$ cat src/rtl/i2c_bus_arbiter_pkg.sv
// -----------------------------------------------------------------------------
// i2c_bus_arbiter_pkg
// Shared definitions for the I2C bus arbiter:
//   - state_e    : 2-bit arbiter state encoding
//   - clog2      : ceiling log2, usable in parameter/localparam expressions
//   - idx_width  : width of a requester index (never less than 1 bit)
// -----------------------------------------------------------------------------
package i2c_bus_arbiter_pkg;

  typedef enum logic [1:0] {
    S_WAIT_FREE = 2'd0,
    S_IDLE      = 2'd1,
    S_GRANT     = 2'd2
  } state_e;

  // Ceiling log2; clog2(1) = 0, clog2(17) = 5, clog2(1025) = 11.
  function automatic int clog2(input int value);
    int result;
    result = 0;
    for (int v = value - 1; v > 0; v = v >> 1) begin
      result = result + 1;
    end
    return result;
  endfunction

  // Bits needed to hold an index 0..n-1, with a 1-bit floor.
  function automatic int idx_width(input int n);
    return (n > 2) ? clog2(n) : 1;
  endfunction

endpackage

$ cat src/rtl/i2c_bus_arbiter_rr_pick.sv
// -----------------------------------------------------------------------------
// rr_pick
// Combinational round-robin picker. Searches the request vector cyclically,
// starting at the requester just after last_i, and returns the first one set.
// Ports:
//   req_i          [N_REQ-1:0]  request vector
//   last_i         [IDX_W-1:0]  index of the most recent grantee
//   pick_onehot_o  [N_REQ-1:0]  one-hot winner (zero when valid_o = 0)
//   pick_idx_o     [IDX_W-1:0]  index of the winner
//   valid_o                     at least one request is pending
// -----------------------------------------------------------------------------
module rr_pick
  import i2c_bus_arbiter_pkg::*;
#(
  parameter int N_REQ = 2,
  parameter int IDX_W = idx_width(N_REQ)
) (
  input  logic [N_REQ-1:0] req_i,
  input  logic [IDX_W-1:0] last_i,
  output logic [N_REQ-1:0] pick_onehot_o,
  output logic [IDX_W-1:0] pick_idx_o,
  output logic             valid_o
);

  // One extra bit so last_i + N_REQ cannot overflow before the wrap.
  localparam int SW = IDX_W + 1;

  logic [IDX_W-1:0] cand_idx [N_REQ];
  logic [N_REQ-1:0] cand_hit;

  // Candidate gi is the requester (gi+1) places after the last grantee,
  // so candidate 0 has the highest priority.
  for (genvar gi = 0; gi < N_REQ; gi++) begin : g_cand
    logic [SW-1:0] sum;
    assign sum          = {1'b0, last_i} + SW'(gi + 1);
    assign cand_idx[gi] = (sum >= SW'(N_REQ)) ? IDX_W'(sum - SW'(N_REQ)) : IDX_W'(sum);
    assign cand_hit[gi] = req_i[cand_idx[gi]];
  end

  always_comb begin
    pick_idx_o = '0;
    valid_o    = 1'b0;
    // Walk from lowest priority to highest so the closest candidate wins.
    for (int i = N_REQ - 1; i >= 0; i--) begin
      if (cand_hit[i]) begin
        pick_idx_o = cand_idx[i];
        valid_o    = 1'b1;
      end
    end
    pick_onehot_o = valid_o ? (N_REQ'(1) << pick_idx_o) : '0;
  end

endmodule

$ cat src/rtl/i2c_bus_arbiter.sv
// -----------------------------------------------------------------------------
// i2c_bus_arbiter
// Shares one I2C master port between N_REQ local requesters. A grant is only
// issued after the bus has been idle for BUS_FREE_CYCLES consecutive clocks;
// grants rotate round-robin, and a grantee that fails to start a transfer
// within START_TIMEOUT clocks loses the bus.
// Ports:
//   clk_i                   system clock
//   reset_n_i               asynchronous active-low reset
//   req_i      [N_REQ-1:0]  level requests, held for the whole bus use
//   transfer_in_progress_i  high between START and STOP (synchronous)
//   grant_o    [N_REQ-1:0]  registered one-hot (or zero) grant
//   bus_busy_o              registered, high whenever the state is not S_IDLE
//   timeout_o               one-cycle pulse when a grant is revoked by timeout
// -----------------------------------------------------------------------------
module i2c_bus_arbiter
  import i2c_bus_arbiter_pkg::*;
#(
  parameter int N_REQ           = 2,
  parameter int BUS_FREE_CYCLES = 16,
  parameter int START_TIMEOUT   = 1024
) (
  input  logic             clk_i,
  input  logic             reset_n_i,
  input  logic [N_REQ-1:0] req_i,
  input  logic             transfer_in_progress_i,
  output logic [N_REQ-1:0] grant_o,
  output logic             bus_busy_o,
  output logic             timeout_o
);

  localparam int FREE_W = clog2(BUS_FREE_CYCLES + 1);
  localparam int TO_W   = clog2(START_TIMEOUT + 1);
  localparam int IDX_W  = idx_width(N_REQ);

  localparam logic [FREE_W-1:0] FREE_LAST = FREE_W'(BUS_FREE_CYCLES - 1);
  localparam logic [FREE_W-1:0] FREE_MAX  = FREE_W'(BUS_FREE_CYCLES);
  localparam logic [TO_W-1:0]   TO_LAST   = TO_W'(START_TIMEOUT - 1);
  localparam logic [TO_W-1:0]   TO_MAX    = TO_W'(START_TIMEOUT);
  localparam logic [IDX_W-1:0]  LAST_IDX  = IDX_W'(N_REQ - 1);

  state_e            state_q, state_d;
  logic [FREE_W-1:0] free_cnt_q, free_cnt_d;
  logic [TO_W-1:0]   to_cnt_q, to_cnt_d;
  logic              seen_start_q, seen_start_d;
  logic [IDX_W-1:0]  last_grant_q, last_grant_d;
  logic [N_REQ-1:0]  grant_q, grant_d;
  logic              timeout_q, timeout_d;
  logic              bus_busy_q, bus_busy_d;

  logic [FREE_W-1:0] free_inc;
  logic [TO_W-1:0]   to_inc;

  logic [N_REQ-1:0]  pick_onehot;
  logic [IDX_W-1:0]  pick_idx;
  logic              pick_valid;

  rr_pick #(
    .N_REQ (N_REQ),
    .IDX_W (IDX_W)
  ) u_rr_pick (
    .req_i         (req_i),
    .last_i        (last_grant_q),
    .pick_onehot_o (pick_onehot),
    .pick_idx_o    (pick_idx),
    .valid_o       (pick_valid)
  );

  // Saturating increments: counters hold at their ceiling instead of wrapping.
  assign free_inc = (free_cnt_q == FREE_MAX) ? free_cnt_q : free_cnt_q + 1'b1;
  assign to_inc   = (to_cnt_q == TO_MAX)     ? to_cnt_q   : to_cnt_q + 1'b1;

  always_comb begin
    state_d      = state_q;
    free_cnt_d   = free_cnt_q;
    to_cnt_d     = to_cnt_q;
    seen_start_d = seen_start_q;
    last_grant_d = last_grant_q;
    grant_d      = grant_q;
    timeout_d    = 1'b0;

    case (state_q)
      S_WAIT_FREE: begin
        grant_d = '0;
        if (transfer_in_progress_i) begin
          free_cnt_d = '0;
        end else begin
          free_cnt_d = free_inc;
          if (free_cnt_q == FREE_LAST) begin
            state_d = S_IDLE;
          end
        end
      end

      S_IDLE: begin
        grant_d = '0;
        // A foreign master starting a transfer beats any local request.
        if (transfer_in_progress_i) begin
          free_cnt_d = '0;
          state_d    = S_WAIT_FREE;
        end else if (pick_valid) begin
          grant_d      = pick_onehot;
          last_grant_d = pick_idx;
          to_cnt_d     = '0;
          seen_start_d = 1'b0;
          state_d      = S_GRANT;
        end
      end

      S_GRANT: begin
        if (transfer_in_progress_i) begin
          seen_start_d = 1'b1;
        end
        if (!seen_start_q) begin
          to_cnt_d = to_inc;
        end
        // last_grant_q is the current grantee while in S_GRANT. A release
        // takes precedence over a coincident timeout, so no pulse then.
        if (!req_i[last_grant_q]) begin
          grant_d    = '0;
          free_cnt_d = '0;
          state_d    = S_WAIT_FREE;
        end else if (!seen_start_q && (to_cnt_q == TO_LAST)) begin
          grant_d    = '0;
          timeout_d  = 1'b1;
          free_cnt_d = '0;
          state_d    = S_WAIT_FREE;
        end
      end

      default: begin
        grant_d    = '0;
        free_cnt_d = '0;
        state_d    = S_WAIT_FREE;
      end
    endcase

    // Registered from the next state so bus_busy_o lines up with state_q.
    bus_busy_d = (state_d != S_IDLE);
  end

  always_ff @(posedge clk_i or negedge reset_n_i) begin
    if (!reset_n_i) begin
      state_q      <= S_WAIT_FREE;
      free_cnt_q   <= '0;
      to_cnt_q     <= '0;
      seen_start_q <= 1'b0;
      last_grant_q <= LAST_IDX;
      grant_q      <= '0;
      timeout_q    <= 1'b0;
      bus_busy_q   <= 1'b1;
    end else begin
      state_q      <= state_d;
      free_cnt_q   <= free_cnt_d;
      to_cnt_q     <= to_cnt_d;
      seen_start_q <= seen_start_d;
      last_grant_q <= last_grant_d;
      grant_q      <= grant_d;
      timeout_q    <= timeout_d;
      bus_busy_q   <= bus_busy_d;
    end
  end

  assign grant_o    = grant_q;
  assign timeout_o  = timeout_q;
  assign bus_busy_o = bus_busy_q;

endmodule

$ cat config.mk
export PLATFORM = asap7
export DESIGN_NAME = i2c_bus_arbiter
export DESIGN_NICKNAME = d
export VERILOG_FILES = /design/src/rtl/i2c_bus_arbiter_pkg.sv /design/src/rtl/i2c_bus_arbiter_rr_pick.sv /design/src/rtl/i2c_bus_arbiter.sv
export SDC_FILE = /design/constraint.sdc
export NUM_CORES = 1
export LEC_CHECK = 0
export BUFFER_PORTS_ARGS = -buffer_cell BUFx3_ASAP7_75t_R
export CAP_MARGIN = 40
export CORE_MARGIN = 0.5
export CORE_UTILIZATION = 38
export CORNER = BC
export CTS_BUF_LIST = BUFx4_ASAP7_75t_R
export DETAILED_ROUTE_END_ITERATION = 12
export GPL_TIMING_DRIVEN = 0
export SKIP_LAST_GASP = 1
export SLEW_MARGIN = 20
export SYNTH_ARGS = -nofsm -noshare
export SYNTH_HDL_FRONTEND = slang
export SYNTH_SLANG_ARGS = --single-unit
$ cat constraint.sdc
# times in ps, capacitances in fF
create_clock -name clk_i -period 245 [get_ports clk_i]
set_input_delay 24.5 -clock clk_i [delete_from_list [all_inputs] [get_ports clk_i]]
set_output_delay 24.5 -clock clk_i [all_outputs]
set_load 1 [all_outputs]
== Word-level counts from Yosys, hierarchy flattened ==
Cells that the tools add are included.
Operators by class
  reductions and logical operators: 8
  mux-type cells: 42
  magnitude comparators: 5
  eq/ne operators: 15
  shifts and indexed selects: 1
  add/subtract/negate cells: 6
  bitwise gates (word level): 1
Operators with widths (count)
  $mux 11: 4
  $mux 5: 5
  $pmux 11 s2: 1
  $mux 2: 10
  $mux 1: 18
  $pmux 5 s3: 1
  $ne 2x2->1 const B: 6
  $add 11x1->11 const B: 1
  $eq 11x10->1 const B: 1
  $eq 11x11->1 const B: 1
  $lt 1x2->1 const B: 3
  $ne 3x3->1 const B: 2
  $pmux 2 s3: 1
  $reduce_and 3->1: 2
  $add 5x1->5 const B: 1
  $eq 5x4->1 const B: 1
  $eq 5x5->1 const B: 1
  $reduce_and 5->1: 1
  $ge 2x2->1 const B: 2
  $pmux 2 s2: 1
  $reduce_and 4->1: 1
  $add 1x1->2 const B: 1
  $add 1x2->2 const B: 1
  $eq 2x1->1 const B: 1
  other kinds (10): 11
Word-level totals
  input bits: 5
  register bits after elaboration: 24

== Logic depth before layout (Yosys ltp) ==
Gate-level depths: netlist (run 1).
  word-level depth: 11
  depth in mapped cells: 6
  mapped depth without buffers: 5

== Cells and area by module ==
Synthesis (run 1) repeated with hierarchy kept, for this count alone.
Unflattened totals
  cell total of the unflattened synthesis: 149
  area total of the unflattened synthesis: 20.602 um^2
Modules (own cells, without submodules)
  i2c_bus_arbiter: instances 1, seq. area each 9.098 um^2, cells an instance 144, area an instance 20.135 um^2
  rr_pick: instances 1, seq. area each 0.000 um^2, cells an instance 5, area an instance 0.467 um^2

== Least setup slack after synthesis (run 1) ==
OpenSTA, ideal clock, no wires.
  path type: reg-to-reg
  start point: reg to_cnt_q[6]
  end point: reg to_cnt_q[8]
  required time: 230.3 ps
  period minus slack after synthesis: 195.8 ps
  data arrival time: 181.1 ps
  cell stages (with the launch flop): 7
  setup time: 14.7 ps
  path buffers: 1
  setup slack: 49.2 ps
  cells stage by stage: DFFASRHQNx1 -> AND4x2 -> AND5x1 -> OA21x2 -> BUFx3 -> AO21x1 -> OA21x2
Between the ends
  longest elaborated chain between the ends: 4
  elaborated cells on any way between the ends: 7
  those cells by class: add/sub: 1; eq/ne: 2; mux: 3; reduce/logical: 1
RTL lines
  from (decl): line i2c_bus_arbiter.sv:44  | logic [TO_W-1:0] to_cnt_q, to_cnt_d;
  from (signal assigned): line i2c_bus_arbiter.sv:155  | to_cnt_q <= to_cnt_d;
  $add 11x1->11: line i2c_bus_arbiter.sv:71  | assign to_inc = (to_cnt_q == TO_MAX) ? to_cnt_q : to_cnt_q + 1'b1;
  $mux 11: line i2c_bus_arbiter.sv:71
  $mux 11: line i2c_bus_arbiter.sv:114  | if (!seen_start_q) begin
  $pmux 11 s2: line i2c_bus_arbiter.sv:82  | case (state_q)
Several ways; a longest one is shown, not always the timed one. The select of a mux whose other input is x is not followed.
A chain may end at the register's enable or synchronous reset.

== Worst setup path after layout (run 1) ==
Same ends and word-level chain as after synthesis.

==> results_dict.tcl, run 1 <==
set metrics [dict create \
    drt_iter0_drc 16 \
    regArea_sq_um 9.098 \
    drtPass1Iterations 2 \
    setup-violations-final 0 \
    io_buffers 8 \
    areaGrowthSynthToFinish_pct 19.34 \
    final-hold-violation-count 0 \
    syn_area_per_cell_sq_um 0.1346 \
    cts.path.max_buffers 2 \
    cp-start-kind "flip-flop" \
    diodes 0 \
    nets 188 \
    internal-power_w 0.0001404 \
    p_per_area_mw_per_mm2 8952 \
    m2_usage_pct 14.87 \
    drive_gt1_share_pct 25.41 \
    grt_max_degree 25 \
    cts_resized 0 \
    gp_congestion 0.5202 \
    m2_length_microns 135 \
    top_usage_layer "M2" \
    wirelength_microns 321 \
    worstSetupEndpointType "flip-flop" \
    ir_drop_uv 2233 \
    route.m4.wl_microns 15 \
    synth-seq-area-share_pct 46.95 \
    syn_inst 144 \
    final_antenna_net_count 0 \
    min_period_ps 206.6 \
    row_count 26 \
    pin_count 9 \
    status "finished, final reports clean" \
    hpwl_microns 233.5 \
    first_global_vias 1315 \
    hold_buffers 3 \
    via_per_inst 5.936 \
    worst_pin_slew_ps 58.51 \
    wl_per_cell_microns 1.378 \
    switching_share_pct 32.16 \
    cts_num_sinks 24 \
    fin_crit_sh_pct 84.33 \
    drv_cap 0 \
    die_w_microns 8.140 \
    reg2regPathDepth 6 \
    dieHeight_microns 8.140 \
    rsz0062_at_grt "false" \
    pwr-share-clk_pct 34.8 \
    regToRegSetupSlack_ps 38 \
    nFillCells 270 \
    grt_use_total_pct 6.411 \
    numCtsBuffers 3 \
    ys_ff_latch 24 \
    hold_class "primary input to async pin" \
    combPwrFrac_pct 14.8 \
    vias 1383 \
    fin_setup_tns_ps 0 \
    p_leak_nw 11.67 \
    core_area_sq_um 49.66 \
    grt_overflow_total 0 \
    postCtsSetupRepairBufs 0 \
    cts-root-buf "BUFx4" \
    initial_utilization_pct 39.02 \
    cp.arrival_ps 235 \
    layout_commonest_cell "INVx1" \
    p_total_w 0.0002070 \
    crit_type "flip-flop to flip-flop" \
    skew_ps 3.085 \
    synth_cell_type_count 26 \
    cts_tree "built" \
    r2r_end "to_cnt_q[8]$_DFFE_PN0P_" \
    h-tree-depth 1 \
    remaining_drc_errors 0 \
    r2r_start "to_cnt_q[6]$_DFFE_PN0P_" \
    grt.m4_usage_pct 1.243 \
    m3_usage_pct 12.82 \
    switchingPower_w 0.00006657 \
    max_freq_mhz 4840 \
    multiInputGateArea_sq_um 8.835 \
    clk_pin_slew_ps 18 \
    slew_headroom_pct 81.72 \
    final_cell_mix "INVx1 (25), DFFASRHQNx1 (24), TIEHIx1 (24)" \
    slew_viol_final 0 \
    synth_area_sq_um 19.38 \
    dieArea_sq_um 66.26 \
    wl_m3_microns 161 \
    grt_pass1_wl_microns 543 \
    path_max_fanout 10 \
    power_frac_seq_pct 50.3 \
    insertion_delay_ps 40 \
    holdWs_ps 0.01651 \
    critPathRequiredTime_ps 273 \
    yosysWarningCount 1 \
]
-- logic make-up (layout without fill, tap and decap cells) --
kind of cell	count (synthesis)	count (layout)	synth area share (%)
AOI/OAI and AO/OA	40	40	21.14
buffers and inverters	28	42	7.223
DFF	24	24	46.95
other	1	24	0.2257
and+or+nand+nor	51	51	24.45
-- worst max-delay path: stages, from the launching register on --
cell and delay [ps]:
DFFASRHQNx1 58, AND4x2 31, AND5x1 35, OA21x2 19, BUFx3 19, AO21x1 16
OA21x2 16
-- synthesized netlist by cell type --
library cell / instances / area (sq um)
AND2x2: 6 / 0.5249
AND3x1: 7 / 0.6124
AND4x1: 3 / 0.3062
AND4x2: 1 / 0.1166
AND5x1: 2 / 0.2333
AO21x1: 13 / 1.137
AO21x2: 4 / 0.4082
AO32x1: 3 / 0.3499
AOI21x1: 2 / 0.2333
BUFx2: 1 / 0.07290
BUFx3: 1 / 0.08748
BUFx6f: 1 / 0.1458
DFFASRHQNx1: 24 / 9.098
INVx1: 25 / 1.094
NAND2x1: 8 / 0.6998
NOR2x1: 3 / 0.2624
OA211x2: 2 / 0.2333
OA21x2: 9 / 0.9185
OAI21x1: 7 / 0.8165
OR2x2: 4 / 0.3499
OR2x4: 1 / 0.1166
OR3x1: 9 / 0.7873
OR3x2: 2 / 0.2041
OR4x1: 4 / 0.4082
OR5x1: 1 / 0.1166
TIEHIx1: 1 / 0.04374
-- state kept, by name, indices dropped and copies added, names as in the netlist --
signal and cells:
free_cnt_q 5, to_cnt_q 11, bus_busy_o 1, grant_o 2, timeout_o 1, seen_start_q 1
last_grant_q 1, state_q 2
-- metal layers --
layer,share of wire (%),up-vias
M1,-,544
M2,42,785
M3,50,44
M4,4.7,10
M5,2.5,0
M6,0,0
M7,0,-
-- how the worst max path moves through the flow --
stage	slack, ps	endpoint	startpoint	cells past startpoint
floorplan	49	to_cnt_q[8]$_DFFE_PN0P_	to_cnt_q[6]$_DFFE_PN0P_	6
global placement	41	to_cnt_q[8]$_DFFE_PN0P_	to_cnt_q[6]$_DFFE_PN0P_	6
detailed placement	42	to_cnt_q[8]$_DFFE_PN0P_	to_cnt_q[6]$_DFFE_PN0P_	6
CTS	39	to_cnt_q[8]$_DFFE_PN0P_	to_cnt_q[6]$_DFFE_PN0P_	6
global route	34	to_cnt_q[8]$_DFFE_PN0P_	to_cnt_q[6]$_DFFE_PN0P_	6
finish	38	to_cnt_q[8]$_DFFE_PN0P_	to_cnt_q[6]$_DFFE_PN0P_	6
-- metrics by stage --
stage	worst slack (ps)	cells	util (%)	cell area (sq um)
2_1_floorplan	49.23	167	-	20.38
3_3_place_gp	41.42	227	45.51	22.60
3_5_place_dp	41.62	227	45.51	22.60
4_1_cts	38.72	233	46.56	23.12
5_1_grt	34.29	233	46.56	23.12
6_report	38.38	233	46.56	23.12
-- cell type report --
cell class	count	area share [%]
clock buffers	3	1.324
repair buffers	11	3.972
well taps	52	6.557
inverters	25	4.729
flip-flops and latches	24	39.34
tie cells	24	4.540
multi-input cells	91	38.21
plain buffers	3	1.324
-- power groups by stage --
stage / combinational, W / clock, W / sequential (W)
after floorplan: 0.0000221 / 0 / 0.000106
after global placement: 0.0000291 / 0 / 0.000107
after detailed placement: 0.0000295 / 0 / 0.000107
after CTS: 0.0000307 / 0.0000748 / 0.000104
after global routing: 0.0000325 / 0.0000767 / 0.000105
final: 0.0000307 / 0.0000721 / 0.000104
Note: power is estimated with default switching activity, not from simulation.
==> run 2: changes to the inputs <==
--- a/config.mk
+++ b/config.mk
@@ -5,6 +5,7 @@
 export SDC_FILE = /design/constraint.sdc
 export NUM_CORES = 1
 export LEC_CHECK = 0
+export ABC_AREA = 1
 export BUFFER_PORTS_ARGS = -buffer_cell BUFx3_ASAP7_75t_R
 export CAP_MARGIN = 40
 export CORE_MARGIN = 0.5
==> constraint.sdc (replaced) <==
# times in ps, capacitances in fF
create_clock -name clk_i -period 200 [get_ports clk_i]
set_input_delay 20 -clock clk_i [delete_from_list [all_inputs] [get_ports clk_i]]
set_output_delay 20 -clock clk_i [all_outputs]
set_load 1 [all_outputs]
==> run 2 against run 1 <==
Effect of this change:
- power increased by 24%
- sequential power grew 25%
- synthesized cell count is 26% higher
- synthesized area rose by 23%
- first-iteration DRC count decreased by 31%
- clock skew fell by 0.41 ps
- highest routed layer unchanged
==> results_dict.tcl, run 2 <==
set metrics [dict create \
    cts_resized 0 \
    drive_gt1_share_pct 21.88 \
    synth-seq-area-share_pct 38.05 \
    cp_top_family "simple AND/OR/NAND/NOR gates" \
    yosysWarningCount 1 \
    hpwl_microns 280.3 \
    holdWs_ps 0.9439 \
    cts.path.max_buffers 2 \
    gp_congestion 0.5004 \
    power_frac_seq_pct 50.9 \
    drt_iter0_drc 11 \
    regToRegSetupSlack_ps 13 \
    wl_per_cell_microns 1.333 \
    insertion_delay_ps 41 \
    cts_num_sinks 24 \
    ir_drop_uv 3004 \
    slew_viol_final 0 \
    cpMaxStageDelayCell "DFFASRHQNx1" \
    layout_commonest_cell "NAND2x1" \
    nets 230 \
    internal-power_w 0.0001756 \
    grt_pass1_wl_microns 640 \
    holdPathStages 4 \
    combPwrFrac_pct 10.0 \
    worstSetupEndpointType "flip-flop" \
    switching_share_pct 31.32 \
    p_per_area_mw_per_mm2 9068 \
    hp-start "transfer_in_progress_i" \
    clk_pin_slew_ps 21 \
    hold_class "primary input to flip-flop" \
    dieArea_sq_um 79.78 \
    cp_num_buf_inv 1 \
    r2r_end "grant_o[1]$_DFFE_PN0P_" \
    hold_end "seen_start_q$_DFFE_PN0P_" \
    synth_cell_type_count 25 \
    reg2regPathDepth 6 \
    postCtsSetupRepairBufs 0 \
    status "finished, final reports clean" \
    diodes 0 \
    drv_cap 0 \
    skew_ps 2.671 \
    drtPass1Iterations 2 \
    vias 1503 \
    regMostFlops "to_cnt_q" \
    syn_area_per_cell_sq_um 0.1314 \
    setup-violations-final 0 \
    crit_top_cell "NOR2x1" \
    async_flop_share_pct 100.0 \
    p_leak_nw 15.79 \
    fin_crit_sh_pct 93.33 \
    path_max_fanout 5 \
    final_antenna_net_count 0 \
    synth.largest_area_cell "DFFASRHQNx1" \
    dieHeight_microns 8.932 \
    fin_setup_tns_ps 0 \
    numCtsBuffers 3 \
    rsz0062_at_grt "false" \
    final_cell_mix "NAND2x1 (35), INVx1 (30), DFFASRHQNx1 (24), TIEHIx1 (24), OAI21x1 (20)" \
    worst_pin_slew_ps 74.32 \
    worstPathCellList "NOR2x1 -> NAND2x1 -> NOR2x1 -> AOI21x1 -> INVx2 -> OAI21x1" \
    row_count 29 \
    synth_area_sq_um 23.91 \
    final-hold-violation-count 0 \
    die_w_microns 8.932 \
    synthTopCellsByArea "DFFASRHQNx1 (38%), NAND2x1 (13%), OAI21x1 (9.8%), NOR2x1 (6.2%), INVx1 (5.5%)" \
    initial_utilization_pct 38.73 \
    synthTopCellsByCount "NAND2x1 (35), INVx1 (30), DFFASRHQNx1 (24)" \
    max_freq_mhz 5358 \
    grt_use_total_pct 6.546 \
    areaGrowthSynthToFinish_pct 17.93 \
    cts_tree "built" \
    syn_inst 182 \
    pwr-share-clk_pct 39.1 \
    cts-root-buf "BUFx4" \
    cp-start-kind "flip-flop" \
    grt_overflow_total 0 \
    first_global_vias 1426 \
    min_period_ps 186.7 \
    yosysMostFrequentCell "NAND2x1" \
    slowest_delay_ps 60 \
    remaining_drc_errors 0 \
    critPathRequiredTime_ps 229 \
    wirelength_microns 376 \
    switchingPower_w 0.00008008 \
    h-tree-depth 1 \
    largest_reg_flops 11 \
    io_buffers 8 \
    cp.arrival_ps 216 \
    slew_headroom_pct 76.77 \
    grt_max_degree 23 \
    synth_top_area_share_pct 38.05 \
    ys_ff_latch 24 \
    reg_top3 "to_cnt_q (11), free_cnt_q (5)" \
    r2r_start "to_cnt_q[2]$_DFFE_PN0P_" \
    via_per_inst 5.330 \
    synth_flop_cell "DFFASRHQNx1" \
    pin_count 9 \
    core_area_sq_um 61.73 \
    crit_type "flip-flop to flip-flop" \
]
[run 2: cell count changes in the layout (fill, tap and decap cells not counted), moves of 4 or more]
cell     before  now
NAND2x1       8   35
NOR2x1        3   17
OAI21x1       7   20
AO21x1       13    2
OR3x1         9    0
AOI21x1       2    9
NAND3x1       0    6
OA21x2        9    3
AND3x1        7    2
INVx1        25   30
OR2x2         4    0
XOR2x2        0    4
[run 2: per-stage QoR]
step | instances | power (W) | utilization (%) | worst slack [ps] | cell area, sq um
2_1_floorplan | 205 | 0.0001488 | - | 24.35 | 24.92
3_3_place_gp | 271 | 0.0001568 | 44.24 | 15.08 | 27.31
3_5_place_dp | 271 | 0.0001568 | 44.24 | 15.83 | 27.31
4_1_cts | 282 | 0.0002580 | 45.68 | 12.49 | 28.20
5_1_grt | 282 | 0.0002649 | 45.68 | 7.769 | 28.20
6_report | 282 | 0.0002557 | 45.68 | 13.35 | 28.20
[run 2: layout make-up]
class / instances / area, sq um
flip-flops and latches: 24 / 9.098
fillers: 372 / 33.53
tie cells: 24 / 1.050
plain buffers: 2 / 0.2624
inverters: 34 / 1.575
well taps: 58 / 1.691
multi-input cells: 121 / 12.93
clock inverters: 1 / 0.07290
clock buffers: 3 / 0.3062
repair buffers: 15 / 1.210
[run 2: what timing repair did]
item | 4_1_cts | 5_1_grt
endpoints found under the setup margin | 0 | 0
hold buffers | 7 | 0
hold endpoints to repair | 28 | 0
[run 2: layer usage]
metal	track usage, %	vias up	routed length, microns
M5	2.139	0	8
M7	0	-	0
M4	1.053	9	11
M3	12.61	28	186
M6	0	0	0
M2	16.25	845	170
M1	-	621	-
[run 2: cells by family after synthesis]
family,synth area share (%)
AO/OA/AOI/OAI,17.20
AND/OR/NAND/NOR,34.21
XOR/XNOR,2.683
other,0.1829
buffers and inverters,7.683
flip-flops,38.05
[run 2: worst max path at each step]
| stage | depth (start not counted) | startpoint | slack (ps) | endpoint |
|---|---|---|---|---|
| 2_1_floorplan | 7 | to_cnt_q[0]$_DFFE_PN0P_ | 24 | to_cnt_q[2]$_DFFE_PN0P_ |
| 3_3_place_gp | 6 | to_cnt_q[2]$_DFFE_PN0P_ | 15 | grant_o[1]$_DFFE_PN0P_ |
| 3_5_place_dp | 6 | to_cnt_q[2]$_DFFE_PN0P_ | 16 | grant_o[1]$_DFFE_PN0P_ |
| 4_1_cts | 6 | to_cnt_q[2]$_DFFE_PN0P_ | 12 | grant_o[1]$_DFFE_PN0P_ |
| 5_1_grt | 6 | to_cnt_q[2]$_DFFE_PN0P_ | 8 | grant_o[1]$_DFFE_PN0P_ |
| 6_report | 6 | to_cnt_q[2]$_DFFE_PN0P_ | 13 | grant_o[1]$_DFFE_PN0P_ |
[run 2: worst register-to-register path: stages, from the launching register on]
cell	delay, ps
DFFASRHQNx1	60
NOR2x1	26
NAND2x1	22
NOR2x1	20
AOI21x1	24
INVx2	12
OAI21x1	10
[run 2: power by group through the flow]
stage | Clock [W] | Sequential, W | Combinational (W)
after floorplan | 0 | 0.000134 | 0.0000149
after global placement | 0 | 0.000134 | 0.0000226
after detailed placement | 0 | 0.000134 | 0.0000226
after CTS | 0.000102 | 0.000130 | 0.0000258
after global routing | 0.000107 | 0.000130 | 0.0000276
final | 0.000100 | 0.000130 | 0.0000256
==> run 3: changes to the inputs <==
--- a/config.mk
+++ b/config.mk
@@ -9,13 +9,12 @@
 export BUFFER_PORTS_ARGS = -buffer_cell BUFx3_ASAP7_75t_R
 export CAP_MARGIN = 40
 export CORE_MARGIN = 0.5
-export CORE_UTILIZATION = 38
+export CORE_UTILIZATION = 40
 export CORNER = BC
 export CTS_BUF_LIST = BUFx4_ASAP7_75t_R
 export DETAILED_ROUTE_END_ITERATION = 12
 export GPL_TIMING_DRIVEN = 0
 export SKIP_LAST_GASP = 1
-export SLEW_MARGIN = 20
 export SYNTH_ARGS = -nofsm -noshare
 export SYNTH_HDL_FRONTEND = slang
 export SYNTH_SLANG_ARGS = --single-unit
==> run 3 against run 2 <==
Effect of this change:
- routed wire length unchanged
- setup slack got worse by 3.0 ps
- first-iteration DRC count decreased by 82%
- global-route usage increased by 0.14 points
- final area decreased by 0.21%
==> results_dict.tcl, run 3 (same netlist as run 2, synthesis figures left out) <==
set metrics [dict create \
    status "finished, final reports clean" \
    crit_top_cell "NOR2x1" \
    drive_gt1_share_pct 21.88 \
    cpMaxStageDelayCell "DFFASRHQNx1" \
    first_global_vias 1435 \
    hold_buffers 7 \
    m2_length_microns 172 \
    cts_num_sinks 24 \
    drtPass1Iterations 2 \
    highest_layer "M5" \
    wl_per_cell_microns 1.343 \
    wl_m3_microns 185 \
    final-hold-violation-count 0 \
    regMostFlops "to_cnt_q" \
    max_freq_mhz 5273 \
    grt_overflow_total 0 \
    regToRegSetupSlack_ps 10 \
    cts.path.max_buffers 2 \
    worst_pin_slew_ps 71.64 \
    cp-start-kind "flip-flop" \
    pin_count 9 \
    io_buffers 8 \
    timing.final.ws_setup_ps 10.35 \
    die_w_microns 8.731 \
    numCtsBuffers 3 \
    route.m4.wl_microns 11 \
    final_cells 280 \
    grt_pass1_wl_microns 645 \
    vias 1537 \
    areaGrowthSynthToFinish_pct 17.68 \
    cp.arrival_ps 219 \
    diodes 0 \
    fin_setup_tns_ps 0 \
    nets 230 \
    hold_class "primary input to flip-flop" \
    pre_cts_ws_ps 12.60 \
    rsz0062_at_grt "false" \
    drv_cap 0 \
    final_antenna_net_count 0 \
    slew_viol_final 0 \
    reg_top3 "to_cnt_q (11), free_cnt_q (5)" \
    wirelength_microns 376 \
    crit_type "flip-flop to flip-flop" \
    cts_resized 0 \
    ir_drop_uv 2809 \
    insertion_delay_ps 41 \
    cp_top_family "simple AND/OR/NAND/NOR gates" \
    dieArea_sq_um 76.23 \
    fin_crit_sh_pct 94.82 \
    postCtsSetupRepairBufs 0 \
    worstPathCellList "NOR2x1 -> NAND2x1 -> NOR2x1 -> AOI21x1 -> INVx2 -> OAI21x1" \
    initial_utilization_pct 41.25 \
    final_cell_mix "NAND2x1 (35), INVx1 (30), DFFASRHQNx1 (24), TIEHIx1 (24), OAI21x1 (20)" \
    grt_max_degree 23 \
    dieHeight_microns 8.731 \
    critPathRequiredTime_ps 230 \
    gp_congestion 0.5256 \
    cts-root-buf "BUFx4" \
    slowest_delay_ps 61 \
    path_max_fanout 5 \
    drt_iter0_drc 2 \
    cts_tree "built" \
    hpwl_microns 283.7 \
    layout_commonest_cell "NAND2x1" \
    p_leak_nw 15.79 \
    cp_num_buf_inv 1 \
    largest_reg_flops 11 \
    setup-violations-final 0 \
    skew_ps 2.335 \
    remaining_drc_errors 0 \
    h-tree-depth 1 \
    worstSetupEndpointType "flip-flop" \
    min_period_ps 189.6 \
    core_area_sq_um 57.97 \
    row_count 28 \
    clk_pin_slew_ps 21 \
    grt_use_total_pct 6.683 \
    slew_headroom_pct 77.61 \
    p_per_area_mw_per_mm2 9055 \
    via_per_inst 5.489 \
    dp.cells 269 \
]
## run 3: cell counts in the layout (fill, tap and decap cells not counted)
No cell type changed its count.
## run 3: worst paths after layout
check | end | cells past startpoint | startpoint
max in group asynchronous | free_cnt_q[4]$_DFFE_PN0P_ | 5 | reset_n_i
worst max register to register | grant_o[1]$_DFFE_PN0P_ | 6 | to_cnt_q[2]$_DFFE_PN0P_
worst min-delay path | seen_start_q$_DFFE_PN0P_ | 4 | transfer_in_progress_i
worst min register to register | grant_o[1]$_DFFE_PN0P_ | 1 | grant_o[1]$_DFFE_PN0P_
worst max-delay path | grant_o[1]$_DFFE_PN0P_ | 6 | to_cnt_q[2]$_DFFE_PN0P_
min in group asynchronous | last_grant_q$_DFFE_PN1P_ | 4 | reset_n_i
## run 3: layer usage
layer | global-route usage, % | up-vias
M7 | 0 | -
M6 | 0 | 0
M5 | 1.909 | 0
M4 | 1.076 | 10
M3 | 13.27 | 27
M2 | 16.31 | 879
M1 | - | 621
## run 3: power by group
part / total (W) / internal (W) / switching [W] / leakage [nW]
combinational: 0.0000256 / 0.00000864 / 0.0000169 / 12.8
clock: 0.0000992 / 0.0000391 / 0.0000601 / 0.277
sequential: 0.000130 / 0.000128 / 0.00000213 / 2.75
total: 0.000255 / 0.000176 / 0.0000792 / 15.8
## run 3: metrics by stage
step	power [W]	hold slack, ps	area (sq um)	util (%)
after global routing	0.0002625	1.289	28.14	48.54
after CTS	0.0002576	0.4717	28.14	48.54
after detailed placement	0.0001568	26.92	27.25	47.01
final	0.0002548	1.329	28.14	48.54
after global placement	0.0001568	26.91	27.25	47.01
after floorplan	0.0001488	-5.792	24.92	-
## run 3: final cells by class
| cell class | instances | area (sq um) |
|---|---|---|
| Multi-Input combinational cell | 121 | 12.93 |
| Inverter | 34 | 1.575 |
| Clock buffer | 3 | 0.3062 |
| Tap cell | 56 | 1.633 |
| Timing Repair Buffer | 15 | 1.210 |
| Clock inverter | 1 | 0.07290 |
| Tie cell | 24 | 1.050 |
| Fill cell | 335 | 29.83 |
| Sequential cell | 24 | 9.098 |
| Buffer | 2 | 0.2624 |
## run 3: worst reg2reg max path, delay by kind of cell, from the launching register on
kind / cells / stage delay, ps
buf+inv: 1 / 12
compound gates: 2 / 35
flops: 1 / 61
simple gates: 3 / 70
